===== config.mk =====
export PLATFORM = ihp-sg13g2
export DESIGN_NAME = ad_bus_seq
export DESIGN_NICKNAME = d
export VERILOG_FILES = /design/src/rtl/ad_seq_pkg.sv /design/src/rtl/rr_arb2.sv /design/src/rtl/ad_bus_seq.sv
export SDC_FILE = /design/constraint.sdc
export NUM_CORES = 1
export LEC_CHECK = 0
export ABC_AREA = 1
export BUFFER_PORTS_ARGS = -buffer_cell sg13g2_buf_2
export CAP_MARGIN = 20
export CORE_MARGIN = 25
export CORE_UTILIZATION = 40
export DETAILED_ROUTE_END_ITERATION = 7
export HOLD_SLACK_MARGIN = 0.02
export PLACE_DENSITY = 0.68
export SETUP_SLACK_MARGIN = 0.3
export SLEW_MARGIN = 20
export SYNTH_ARGS = -nofsm -noshare
export SYNTH_HDL_FRONTEND = slang
export SYNTH_HIERARCHICAL = 1
export SYNTH_SLANG_ARGS = --single-unit

===== constraint.sdc =====
create_clock -name clk -period 1.16 [get_ports clk]
set_input_delay 0.174 -clock clk [delete_from_list [all_inputs] [get_ports clk]]
set_output_delay 0.174 -clock clk [all_outputs]
set_load 0.02 [all_outputs]

===== src/rtl/ad_seq_pkg.sv =====
// ad_seq_pkg: shared types and constants for the address/data bus sequencer.
package ad_seq_pkg;

    // Default operand widths of the shared address/data mux.
    localparam int AW_DEF = 8;
    localparam int DW_DEF = 8;

    // Mux select encoding driven towards the mux_sel datapath.
    localparam logic SEL_ADDR = 1'b1;
    localparam logic SEL_DATA = 1'b0;

    // Sequencer states.
    typedef enum logic [1:0] {
        IDLE = 2'b00,
        ADDR = 2'b01,
        DATA = 2'b10,
        DONE = 2'b11
    } seq_state_e;

endpackage : ad_seq_pkg


===== src/rtl/rr_arb2.sv =====
// rr_arb2: two-requester arbiter used by ad_bus_seq.
// Default build is round-robin on ties: the requester that did not win last
// time is picked. Defining AD_SEQ_FIXED_PRIO_EN switches to fixed priority,
// where requester 0 always wins a tie and last_grant_i is ignored.
module rr_arb2
    import ad_seq_pkg::*;
(
    input  logic [1:0] req_i,
    input  logic       last_grant_i,
    input  logic       en_i,
    output logic       gnt_valid_o,
    output logic       gnt_id_o
);

`ifdef AD_SEQ_FIXED_PRIO_EN
    // Fixed priority keeps the port for a uniform interface but never reads it.
    logic last_grant_unused;
    assign last_grant_unused = last_grant_i;
`endif

    // Pick a winner whenever the sequencer strobes a grant.
    always_comb begin
        // NOTE: every output gets a default first so no path leaves it unassigned (no latch).
        gnt_valid_o = en_i & (|req_i);
        gnt_id_o    = 1'b0;
        unique case (req_i)
            2'b01:   gnt_id_o = 1'b0;
            2'b10:   gnt_id_o = 1'b1;
`ifdef AD_SEQ_FIXED_PRIO_EN
            2'b11:   gnt_id_o = 1'b0;
`else
            2'b11:   gnt_id_o = ~last_grant_i;
`endif
            default: gnt_id_o = 1'b0;
        endcase
    end

endmodule : rr_arb2


===== src/rtl/ad_bus_seq.sv =====
// ad_bus_seq: sequencer and two-way arbiter in front of the shared 8-bit
// address/data mux. Grants one write request, latches its operands, then
// drives an address phase (ALE) and a DATA_CYCLES-long data phase (write
// strobe), and finally pulses the winner's ack. All outputs are registered.
// Optional macro AD_SEQ_FIXED_PRIO_EN (inside rr_arb2) selects fixed priority
// instead of round-robin on ties.
module ad_bus_seq
    import ad_seq_pkg::*;
#(
    parameter int DW          = DW_DEF,
    parameter int AW          = AW_DEF,
    parameter int DATA_CYCLES = 2
) (
    input  logic          clk,
    input  logic          rst,
    input  logic          req0,
    input  logic [AW-1:0] addr0,
    input  logic [DW-1:0] data0,
    output logic          ack0,
    input  logic          req1,
    input  logic [AW-1:0] addr1,
    input  logic [DW-1:0] data1,
    output logic          ack1,
    output logic [AW-1:0] mux_addr,
    output logic [DW-1:0] mux_data,
    output logic          mux_sel,
    output logic          ale,
    output logic          wr_stb,
    output logic          busy,
    output logic          grant_id
);

    // A zero-length data phase has no meaning on the bus.
    if (DATA_CYCLES < 1) begin : g_bad_data_cycles
        $error("ad_bus_seq: DATA_CYCLES must be >= 1");
    end

    localparam int CW = $clog2(DATA_CYCLES + 1);

    seq_state_e    state_q;
    logic [CW-1:0] cnt_q;
    logic          last_grant_q;
    logic [AW-1:0] mux_addr_q;
    logic [DW-1:0] mux_data_q;
    logic          mux_sel_q;
    logic          ale_q;
    logic          wr_stb_q;
    logic          ack0_q;
    logic          ack1_q;
    logic          busy_q;
    logic          grant_id_q;

    logic          gnt_valid;
    logic          gnt_id;
    logic [AW-1:0] win_addr_d;
    logic [DW-1:0] win_data_d;

    // Requests are only considered while the sequencer is idle.
    rr_arb2 u_arb (
        .req_i        ({req1, req0}),
        .last_grant_i (last_grant_q),
        .en_i         (state_q == IDLE),
        .gnt_valid_o  (gnt_valid),
        .gnt_id_o     (gnt_id)
    );

    // Operands of the requester currently winning arbitration.
    always_comb begin
        win_addr_d = gnt_id ? addr1 : addr0;
        win_data_d = gnt_id ? data1 : data0;
    end

    // Sequencer FSM; every bus-facing output is produced as a register here.
    always_ff @(posedge clk) begin
        if (rst) begin
            // NOTE: non-blocking assignments for all state so every register samples pre-edge values.
            state_q      <= IDLE;
            cnt_q        <= '0;
            last_grant_q <= 1'b1;
            mux_addr_q   <= '0;
            mux_data_q   <= '0;
            mux_sel_q    <= SEL_DATA;
            ale_q        <= 1'b0;
            wr_stb_q     <= 1'b0;
            ack0_q       <= 1'b0;
            ack1_q       <= 1'b0;
            busy_q       <= 1'b0;
            grant_id_q   <= 1'b0;
        end else begin
            unique case (state_q)
                IDLE: begin
                    if (gnt_valid) begin
                        mux_addr_q   <= win_addr_d;
                        mux_data_q   <= win_data_d;
                        grant_id_q   <= gnt_id;
                        last_grant_q <= gnt_id;
                        mux_sel_q    <= SEL_ADDR;
                        ale_q        <= 1'b1;
                        busy_q       <= 1'b1;
                        state_q      <= ADDR;
                    end
                end
                ADDR: begin
                    mux_sel_q <= SEL_DATA;
                    ale_q     <= 1'b0;
                    wr_stb_q  <= 1'b1;
                    cnt_q     <= CW'(DATA_CYCLES - 1);
                    state_q   <= DATA;
                end
                DATA: begin
                    if (cnt_q == '0) begin
                        wr_stb_q <= 1'b0;
                        ack0_q   <= ~grant_id_q;
                        ack1_q   <= grant_id_q;
                        state_q  <= DONE;
                    end else begin
                        cnt_q <= cnt_q - CW'(1);
                    end
                end
                DONE: begin
                    ack0_q  <= 1'b0;
                    ack1_q  <= 1'b0;
                    busy_q  <= 1'b0;
                    state_q <= IDLE;
                end
                default: state_q <= IDLE;
            endcase
        end
    end

    assign mux_addr = mux_addr_q;
    assign mux_data = mux_data_q;
    assign mux_sel  = mux_sel_q;
    assign ale      = ale_q;
    assign wr_stb   = wr_stb_q;
    assign ack0     = ack0_q;
    assign ack1     = ack1_q;
    assign busy     = busy_q;
    assign grant_id = grant_id_q;

endmodule : ad_bus_seq


# Word level (Yosys, flattened, before mapping)
# Cells that the tools add are included.
# op_classes
add_sub_neg	1
eq_ne	8
mux	17
bitwise_logic	3
reduce_logical	14
# op_table
operator	count
$mux W8	2
$reduce_and A2 Y1	7
$pmux W1 S2	6
$eq A2 B2 Y1 const B	4
$pmux W2 S4	1
$reduce_bool A2 Y1	4
$mux W2	3
$ne A2 B2 Y1 const B	3
$logic_not A2 Y1	2
$mux W1	4
$pmux W2 S2	1
$eq A2 B1 Y1 const B	1
$not A1 Y1	2
$reduce_or A2 Y1	1
$sub A2 B1 Y2 const B	1
$and A1 B1 Y1	1
# word_totals
register_bits	27
in_bits	36
output_inout_bits	23
wordCells	54

# Logic depth before layout (Yosys ltp)
# Gate-level depths: netlist (run 1).
# depth
word_depth	4
mapped_depth	8
mapped_depth_nobuf	7

# By module
# The synthesis (run 1) kept the hierarchy.
# by_module_without_submodules
mod	n_inst	cells_each	area_each_um2	seq_area_each_um2
ad_bus_seq	1	176	2554.7	1322.7
rr_arb2	1	4	45.4	0.0

# Worst setup path before layout (run 1)
# Ideal clock, no wire load.
# synth_path
path_type	register to register
start	register state_q[1]
end	register mux_addr_q[4], in the netlist mux_addr[4]
setup_time_ns	0.126
arrival_ns	0.783
t_required_ns	1.034
setup_slack_ns	0.251
stages_incl_launch_ff	8
n_path_buf	2
synth_period_minus_slack_ns	0.909
cell_sequence	dfrbpq_1 > nor2_2 > nor2b_2 > nand2_2 > buf_8 > buf_16 > nand2_1 > a21oi_1
# synth_via
elab_chain_cells	3
# synth_lines
element	line	text
start, declared	ad_bus_seq.sv:40	seq_state_e state_q;
start signal, assigned	ad_bus_seq.sv:77	state_q <= IDLE;
start signal, assigned	ad_bus_seq.sv:100	state_q <= ADDR;
start signal, assigned	ad_bus_seq.sv:108	state_q <= DATA;
$logic_not A2 Y1	ad_bus_seq.sv:62	.en_i (state_q == IDLE),
$and A1 B1 Y1	rr_arb2.sv:24	gnt_valid_o = en_i & (|req_i);
named net gnt_valid	ad_bus_seq.sv:53	logic gnt_valid;
$reduce_and A2 Y1 (no line)	--	
end signal, assigned	ad_bus_seq.sv:93	mux_addr_q <= win_addr_d;
end, declared	ad_bus_seq.sv:43	logic [AW-1:0] mux_addr_q;
# The timed path passes the listed nets, and every way through them passes these cells.
# A chain may end at the register's enable or synchronous reset.

# Worst setup path after layout (run 1)
# layout_path
start	register state_q[1]
end	register mux_addr_q[2], in the netlist mux_addr[2]
# Same word-level chain as after synthesis.

==> metrics, run 1 <==
status finished, final reports clean; Worst-path clk slew about 0.05 ns; Port Buf Inserts 58; Die Span Y 131 microns; vias around 1.4k; Worst Path Required 1.22 ns; Top Layer Used Metal4; # diodes 0; Yosys reg bits 27; CTS buffer count 5; die width roughly 130 microns; H-tree depth 2; f_max between 1000 and 1500 MHz; total clock sinks 27; Pins Over Slew Limit 0; final setup fails 0; Rel. slew slack 91.8%; Tcrit/Tclk final approximately 78%; CTS tree built; worst-path fanout max 6; post-synth top area cell dfrbpq_1; Yosys top cell area share 50.9%; RSZ-0062 raised after global routing true; NumNets Final 325; synth top area cells dfrbpq_1 (51%), nand2_1 (16%), a21oi_1 (7.7%); first-pass GRT wire length about 8.7 mm; area grow syn2layout 45.7%; vias in the first global route around 1.4k; Mapped Area 0.00260 sq mm; Worst-Margin Slew a little over 0.2 ns; Metal2 Routed Length between 3 and 4 mm; min cycle time layout roughly 0.9 ns; synth unique cells 23; Seq/Total Area, Yosys 50.9%; Metal4 WL ~240 microns; Site Rows 20; insertion delay to the later sink of the worst-skew pair ~0.19 ns; pins over their fanout limit 0; antenna-violating nets left 0; skew final between 0.005 and 0.006 ns; Yosys warnings 4; Hold Violations, Final 0; pwr dens roughly 950 mW/mm^2; Die ar. about 0.017 sq mm; post-DP HPWL 4.61 mm; Top Ports 59; syn_area_per_cell between 10 and 15 sq um; synthesized instance count 180; initial antenna violation count 0; crit path kind reg2reg; clock root cell buf_4; GRT overflow 0; Setup WS pre-CTS 0.160 ns; clk buf depth 2; 1st-pass router iterations 4; Setup TNS Final 0 ns; core area a little over 0.006 sq mm; DR WL/cell 21.6 microns; CP Launch Type register; CP Capture Type register; initial cell density of the core 42.9%; vias per inst around 4.7; n_taps 0; final worst setup slack 0.250 ns; detailed-route DRC error count 0; peak supply drop approximately 9.6 mV; DR iter-0 viols between 50 and 60; share of cells above drive strength 1 a little under half; Power, Total 3610 uW; MaxCap Viol Count 0; Leak Pwr approximately 0.16 uW; critical path arrival 0.97 ns; routed wl Metal3 roughly 2.5 mm; hold_buf cts 0; most common cell after layout, fill and taps aside buf_2; Worst Hold Class in2reg; Post-Route WL between 6 and 7 mm; GRT Total Usage roughly 4.6%; most frequent cells in the layout buf_2 (64), nand2_1 (31), nand2_2 (29); largest net degree at the start of global routing 9; routability cong. ~0.51
cell families after synthesis:
family          synth area share (%)
other cells                    0.279
compound gates                  14.9
buf+inv                         11.2
flops                           50.9
simple gates                    22.3
xor+xnor                       0.558
Yosys cell counts:
library cell  count
nand2_1          58
dfrbpq_1         27
a21oi_1          22
inv_1            21
o21ai_1          19
nor2_1            5
buf_1             4
buf_2             4
nor3_1            3
buf_8             2
nand2_2           2
nor2_2            2
a21oi_2           1
buf_16            1
inv_2             1
inv_4             1
nand2b_1          1
nand3_1           1
nor2b_1           1
nor2b_2           1
nor4_1            1
tiehi             1
xnor2_1           1
stage by stage:
stage          std cells  utilization, %  hold WS (ns)  cell area, sq um
2_1_floorplan        206               -         0.270              2820
3_3_place_gp         266            54.3         0.282              3290
3_5_place_dp         266            54.3         0.286              3290
4_1_cts              287            58.8         0.146              3570
5_1_grt              289            62.5         0.140              3790
6_report             289            62.5         0.151              3790
path summary, 6_finish.rpt:
path | cells past startpoint | end | slack [ns] | start
setup / recovery | 7 | mux_addr[2] | 0.25 | state_q[1]
hold / removal | 2 | ack0 | 0.15 | rst
setup reg to reg | 7 | mux_addr[2] | 0.25 | state_q[1]
hold reg to reg | 2 | ack0 | 0.30 | ack0
routing by layer:
metal,vias to the layer above,GRT usage (%)
Metal2,555,11.5
Metal5,-,0
Metal1,778,-
Metal3,28,7.22
Metal4,0,0
what timing repair did:
action,in CTS,in global routing
endpoints found under the hold margin,0,0
setup buffers,14,2
gates resized for setup,12,43
pin swaps,9,5
setup endpoints to repair,19,25
flip-flops by register name, indices dropped and copies added (netlist names):
name	flops
busy	1
ale	1
mux_data	8
ack0	1
cnt_q	2
state_q	2
wr_stb	1
grant_id	1
last_grant_q	1
mux_addr	8
ack1	1
cell type report:
class | instances | area [sq um]
clock buffer | 6 | 79.8
multi-input combinational | 118 | 1160
timing repair buffer | 87 | 882
clock inverter | 1 | 5.44
tie | 27 | 196
inverter | 23 | 136
sequential | 27 | 1330
fill | 362 | 2270
worst max-delay path, cell delays in order, from the launching register on:
cell,delay (ns)
dfrbpq_2,0.19
nor2_2,0.06
nor2b_2,0.12
nand2_2,0.10
inv_4,0.08
buf_2,0.10
nand2_2,0.05
a21oi_1,0.07
report_power, final:
part | internal [uW] | switching (uW)
logic | 679 | 790
registers | 1660 | 116
clock network | 172 | 196
total | 2510 | 1100
Power figures use the tool's default switching activity.
==> run 2, diff against run 1 <==
==> constraint.sdc (replaced) <==
create_clock -name clk -period 0.9 [get_ports clk]
set_input_delay 0.135 -clock clk [delete_from_list [all_inputs] [get_ports clk]]
set_output_delay 0.135 -clock clk [all_outputs]
set_load 0.02 [all_outputs]
==> metrics, run 2 (synthesis results as in run 1) <==
Pins Over Slew Limit 0 (unchanged); share of cells above drive strength 1 48.1% (was 45.7%); total clock sinks 27 (unchanged); Worst-path clk slew 0.05 ns (about the same); vias per inst 4.61 (was 4.71); worst-path fanout max 6 (unchanged); initial antenna violation count 0 (unchanged); sequential power share 44.9% (was 49.2%); f_max 1100 MHz (about the same); Worst Path Required 0.98 ns (was 1.22 ns); Fill cells 278 (was 362); final setup fails 2 (was 0); 1st-pass router iterations 4 (unchanged); die width 131 microns (unchanged); vias 1466 (was 1361); GRT Total Usage 4.97% (was 4.56%); Rel. slew slack 92.2% (was 91.8%); Setup WS pre-CTS -0.0121 ns (was 0.160 ns); Leak Pwr 0.145 uW (was 0.157 uW); Worst path max stage delay 0.19 ns (about the same); Worst Hold Class in2reg (unchanged); RSZ-0062 raised after global routing true (unchanged); clk buf depth 2 (unchanged); critical path arrival 0.99 ns (was 0.97 ns); failing checks setup timing; Int Pwr 3840 uW (was 2510 uW); antenna-violating nets left 0 (unchanged); switching pwr 1510 uW (was 1100 uW); DP Area 0.00346 sq mm (was 0.00329 sq mm); post-DP HPWL 4.75 mm (was 4.61 mm); GRT overflow 0 (unchanged); status complete, but fails checks (was finished, final reports clean); CP Capture Type register (unchanged); core area 0.00606 sq mm (unchanged); part of the power in combinational logic 45.9% (was 40.6%); worst-path cell chain nor2_2, buf_1, nand2_2, buf_2, buf_4, nand2_1, a21oi_2 (was nor2_2, nor2b_2, nand2_2, inv_4, buf_2, nand2_2, a21oi_1); critical path's top delay family buffers and inverters (was simple AND/OR/NAND/NOR gates); min cycle time layout 0.912 ns (was 0.910 ns); routability cong. 0.502 (was 0.514); DR iter-0 viols 70 (was 57); n_taps 0 (unchanged); Tcrit/Tclk final 101% (was 78.4%); Post-Route WL 6.53 mm (was 6.23 mm); Power, Total 5350 uW (was 3610 uW); Die Span Y 131 microns (unchanged); final worst setup slack -0.0117 ns (was 0.250 ns); pwr dens 1210 mW/mm^2 (was 954 mW/mm^2); clock share of power 9.2% (was 10.2%); largest net degree at the start of global routing 9 (unchanged); Port Buf Inserts 58 (unchanged); dpl cells 274 (was 266); # diodes 0 (unchanged); Top Ports 59 (unchanged); crit path kind reg2reg (unchanged); clock root cell buf_4 (unchanged); MaxCap Viol Count 0 (unchanged); Worst Path Buf+Inv 3 (was 2); initial cell density of the core 42.9% (unchanged); peak supply drop 11.3 mV (was 9.59 mV); Die ar. 0.0171 sq mm (unchanged); Hold Violations, Final 0 (unchanged); vias in the first global route 1434 (was 1390); area grow syn2layout 70.4% (was 45.7%); critical path's slowest cell dfrbpq_2 (unchanged); H-tree depth 2 (unchanged); insertion delay to the later sink of the worst-skew pair 0.20 ns (was 0.19 ns); skew final 0.00269 ns (was 0.00530 ns); sw frac 28.2% (was 30.5%); detailed-route DRC error count 0 (unchanged); CP Launch Type register (unchanged); most frequent cells in the layout buf_2 (46), nand2_1 (40), buf_1 (37) (was buf_2 (64), nand2_1 (31), nand2_2 (29)); DR WL/cell 20.5 microns (was 21.6 microns); pins over their fanout limit 0 (unchanged); CTS buffer count 5 (unchanged); first-pass GRT wire length 9.28 mm (was 8.72 mm); fin cells 318 (was 289); cell area after layout 0.00443 sq mm (was 0.00379 sq mm); most common cell after layout, fill and taps aside buf_2 (unchanged); Site Rows 20 (unchanged); NumNets Final 353 (was 325); CTS tree built (unchanged); Worst-Margin Slew 0.194 ns (was 0.205 ns)
==> run 2: layout make-up <==
cell class                      count  area (sq um)  area share [%]
Clock buffer                        7          87.1            1.97
Timing Repair Buffer              115          1510            34.0
Multi-Input combinational cell    118          1130            25.5
Sequential cell                    27          1370            30.9
Clock inverter                      1          5.44           0.123
Tie cell                           27           196            4.42
Inverter                           23           134            3.03
==> run 2: final timing paths <==
kind | from | endpoint | slack, ns | cells past startpoint
worst min register to register | mux_data[6] | mux_data[6] | 0.32 | 2
worst max register to register | state_q[1] | mux_addr[7] | -0.01 | 7
worst max-delay path | state_q[1] | mux_addr[7] | -0.01 | 7
worst min-delay path | rst | mux_data[6] | 0.11 | 2
==> run 2: stage by stage <==
| stage | util, % | hold WS (ns) | setup TNS [ns] |
|---|---|---|---|
| after detailed placement | 57.2 | 0.286 | -0.0373 |
| after global routing | 73.1 | 0.0944 | -0.705 |
| after CTS | 68.3 | 0.104 | 0 |
| after floorplan | - | 0.264 | 0 |
| final | 73.1 | 0.112 | -0.0149 |
| after global placement | 57.2 | 0.286 | -0.0178 |
==> run 2: what timing repair did <==
action / in CTS / in global routing
gates resized for setup: 53 / 35
pin swaps: 15 / 12
setup buffers: 26 / 10
hold buffers: 0 / 0
setup endpoints to repair: 50 / 50
cloned: 0 / 0
==> run 2: power groups by stage <==
stage	sequential [uW]	clock, uW	combinational, uW
2_1_floorplan	2470	0	839
5_1_grt	2430	547	2640
3_3_place_gp	2310	0	1490
4_1_cts	2370	511	2130
6_report	2400	493	2460
3_5_place_dp	2310	0	1500
==> run 2: per-layer routing <==
layer   wire [microns]  GRT usage (%)  vias up
Metal1               -              -      832
Metal2            3910           13.5      614
Metal3            2500           7.10       20
Metal4             132              0        0
Metal5               0              0        -
==> run 3, diff against run 2 <==
--- a/config.mk
+++ b/config.mk
@@ -12,10 +12,9 @@
 export CORE_UTILIZATION = 40
 export DETAILED_ROUTE_END_ITERATION = 7
 export HOLD_SLACK_MARGIN = 0.02
-export PLACE_DENSITY = 0.68
+export PLACE_DENSITY = 0.67
 export SETUP_SLACK_MARGIN = 0.3
 export SLEW_MARGIN = 20
 export SYNTH_ARGS = -nofsm -noshare
 export SYNTH_HDL_FRONTEND = slang
-export SYNTH_HIERARCHICAL = 1
 export SYNTH_SLANG_ARGS = --single-unit
==> metrics, run 3 <==
status finished, final reports clean (was complete, but fails checks); Worst-Margin Slew 0.235 ns (was 0.194 ns); critical path's slowest cell dfrbpq_2 (unchanged); fraction of synthesized cell area in xor and xnor cells 0% (was 0.558%); H-tree depth 2 (unchanged); Metal3 GRT Util 8.52% (was 7.10%); critical path's top delay family simple AND/OR/NAND/NOR gates (was buffers and inverters); area grow syn2layout 56.3% (was 70.4%); Seq/Total Area, Yosys 47.3% (was 50.9%); Worst-path clk slew 0.05 ns (about the same); 1st-pass router iterations 5 (was 4); initial cell density of the core 42.4% (was 42.9%); Mapped Area 0.00280 sq mm (was 0.00260 sq mm); Worst Path Buf+Inv 2 (was 3); skew final 0.00547 ns (was 0.00269 ns); Hold Violations, Final 0 (unchanged); hold slack 0.107 ns (was 0.112 ns); DP Area 0.00353 sq mm (was 0.00346 sq mm); Metal4 WL 53 microns (was 132 microns); Site Rows 21 (was 20); crit path kind reg2reg (unchanged); clock root cell buf_4 (unchanged); Setup WS pre-CTS 0.0240 ns (was -0.0121 ns); R2R setup slack 0.11 ns (was -0.01 ns); DR iter-0 viols 59 (was 70); min cycle time layout 0.789 ns (was 0.912 ns); syn_area_per_cell 17.0 sq um (was 14.4 sq um); most common cell in the netlist nand2_1 (unchanged); detailed-route DRC error count 0 (unchanged); hold_buf cts 0 (unchanged); share of cells above drive strength 1 59.9% (was 48.1%); Metal2 Routed Length 3.31 mm (was 3.91 mm); GRT Total Usage 4.86% (was 4.97%); first-pass GRT wire length 9.51 mm (was 9.28 mm); main combinational cell family by area after synthesis simple AND/OR/NAND/NOR gates (unchanged); most common cell after layout, fill and taps aside buf_2 (unchanged); CP Launch Type register (unchanged); antenna-violating nets left 0 (unchanged); largest net degree at the start of global routing 9 (unchanged); MaxCap Viol Count 0 (unchanged); vias per inst 4.83 (was 4.61); Port Buf Inserts 58 (unchanged); final worst setup slack 0.111 ns (was -0.0117 ns); insertion delay to the later sink of the worst-skew pair 0.20 ns (about the same); routability cong. 0.562 (was 0.502); most used cell, CP buf_8; Tcrit/Tclk final 87.7% (was 101%); worst-path fanout max 8 (was 6); peak supply drop 7.88 mV (was 11.3 mV); Top Ports 59 (unchanged); DR WL/cell 22.3 microns (was 20.5 microns); die width 134 microns (was 131 microns); critical path arrival 0.87 ns (was 0.99 ns); synthesized instance count 164 (was 180); Leak Pwr 0.183 uW (was 0.145 uW); Setup TNS Final 0 ns (was -0.0149 ns); CTS buffer count 5 (unchanged); RSZ-0062 raised after global routing true (unchanged); top_reg_cell synth dfrbpq_1 (unchanged); Rel. slew slack 90.6% (was 92.2%); simple logic cell fraction of the synthesized area 24.8% (was 22.3%); synth unique cells 19 (was 23); initial antenna violation count 0 (unchanged); post-synthesis compound-gate area fraction 20.1% (was 14.9%); Die Span Y 134 microns (was 131 microns); n_taps 0 (unchanged); post-synthesis mux area share 0% (unchanged); Metal4 Track Usage GR 0% (unchanged); GR peak layer Metal2 (unchanged); f_max 1270 MHz (was 1100 MHz); NumNets Final 323 (was 353); core area 0.00659 sq mm (was 0.00606 sq mm); total clock sinks 27 (unchanged); final setup fails 0 (was 2); vias in the first global route 1501 (was 1434); post-DP HPWL 4.86 mm (was 4.75 mm); Worst Path Required 0.98 ns (about the same); routed wl Metal3 3.03 mm (was 2.50 mm); synth top area cells dfrbpq_1 (47%), a21oi_2 (15%), nand2_1 (7.8%) (was dfrbpq_1 (51%), nand2_1 (16%), a21oi_1 (7.7%)); GRT overflow 0 (unchanged); Yosys top cell area share 47.3% (was 50.9%); post-synth top area cell dfrbpq_1 (unchanged); synth cell count leaders nand2_1 (30), a21oi_2 (28), dfrbpq_1 (27), nand2_2 (14), a21oi_1 (13) (was nand2_1 (58), dfrbpq_1 (27), a21oi_1 (22), inv_1 (21), o21ai_1 (19)); vias 1386 (was 1466); Metal2 Track Usage GR 11.2% (was 13.5%); cell area after layout 0.00437 sq mm (was 0.00443 sq mm); most frequent cells in the layout buf_2 (43), buf_8 (33), a21oi_2 (30) (was buf_2 (46), nand2_1 (40), buf_1 (37)); CP Capture Type register (unchanged); Fill cells 321 (was 278); Die ar. 0.0179 sq mm (was 0.0171 sq mm); Yosys reg bits 27 (unchanged); # diodes 0 (unchanged); worst-path cell chain nor2_2, nand2_2, buf_8, buf_8, nand2b_1, nand2_1, a21oi_1 (was nor2_2, buf_1, nand2_2, buf_2, buf_4, nand2_1, a21oi_2); pins over their fanout limit 0 (unchanged); Worst path max stage delay 0.20 ns (was 0.19 ns); pwr dens 773 mW/mm^2 (was 1210 mW/mm^2); Pins Over Slew Limit 0 (unchanged); clk buf depth 2 (unchanged); CTS tree built (unchanged); Worst Hold Class in2reg (unchanged); Yosys warnings 1 (was 4); Post-Route WL 6.39 mm (was 6.53 mm)
==> run 3: worst paths after layout <==
kind,cells after the start,start,endpoint
worst min register to register,2,cnt_q[1],cnt_q[1]
worst max register to register,7,state_q[1],mux_data[1]
worst min-delay path,3,data0[3],mux_data[3]
worst max-delay path,7,state_q[1],mux_data[1]
==> run 3: worst min-delay path, delay by kind of cell <==
kind	cells	cell delay [ns]
and+or+nand+nor	1	0.03
AOI/OAI and AO/OA	1	0.05
buffers and inverters	1	0.06
==> run 3: power breakdown <==
part           total, uW  internal (uW)  switching [uW]
Combinational       1000            575             429
Clock                482            222             260
Sequential          1890           1820            70.3
Total               3380           2620             760
==> run 3: cells by family after synthesis <==
kind of cell	after synthesis
other	1
AOI/OAI and AO/OA	45
buffers and inverters	17
and+or+nand+nor	74
DFF	27
==> run 3: stage by stage <==
stage	cells	utilization, %	total power, uW
after CTS	280	63.6	3310
after floorplan	190	-	2330
final	287	66.3	3380
after global routing	287	66.3	3530
after detailed placement	255	53.5	2540
after global placement	255	53.5	2540
==> run 3: metal layers <==
metal	share of wire, %	vias to the layer above
Metal1	-	773
Metal2	52	600
Metal3	47	13
Metal4	0.83	0
Metal5	0	-
==> run 3: cell type report <==
cell class	count	area (sq um)	area share, %
flip-flops and latches	27	1360	31.2
tie cells	27	196	4.49
repair buffers	98	1370	31.3
multi-input cells	119	1290	29.6
inverters	9	63.5	1.45
clock inverters	1	5.44	0.125
clock buffers	6	79.8	1.83
==> run 3: timing repair <==
action / 4_1_cts / 5_1_grt
resized for setup: 56 / 18
hold endpoints to repair: 0 / 0
pin swaps: 4 / 5
endpoints found under the setup margin: 49 / 50
setup buffers: 18 / 7
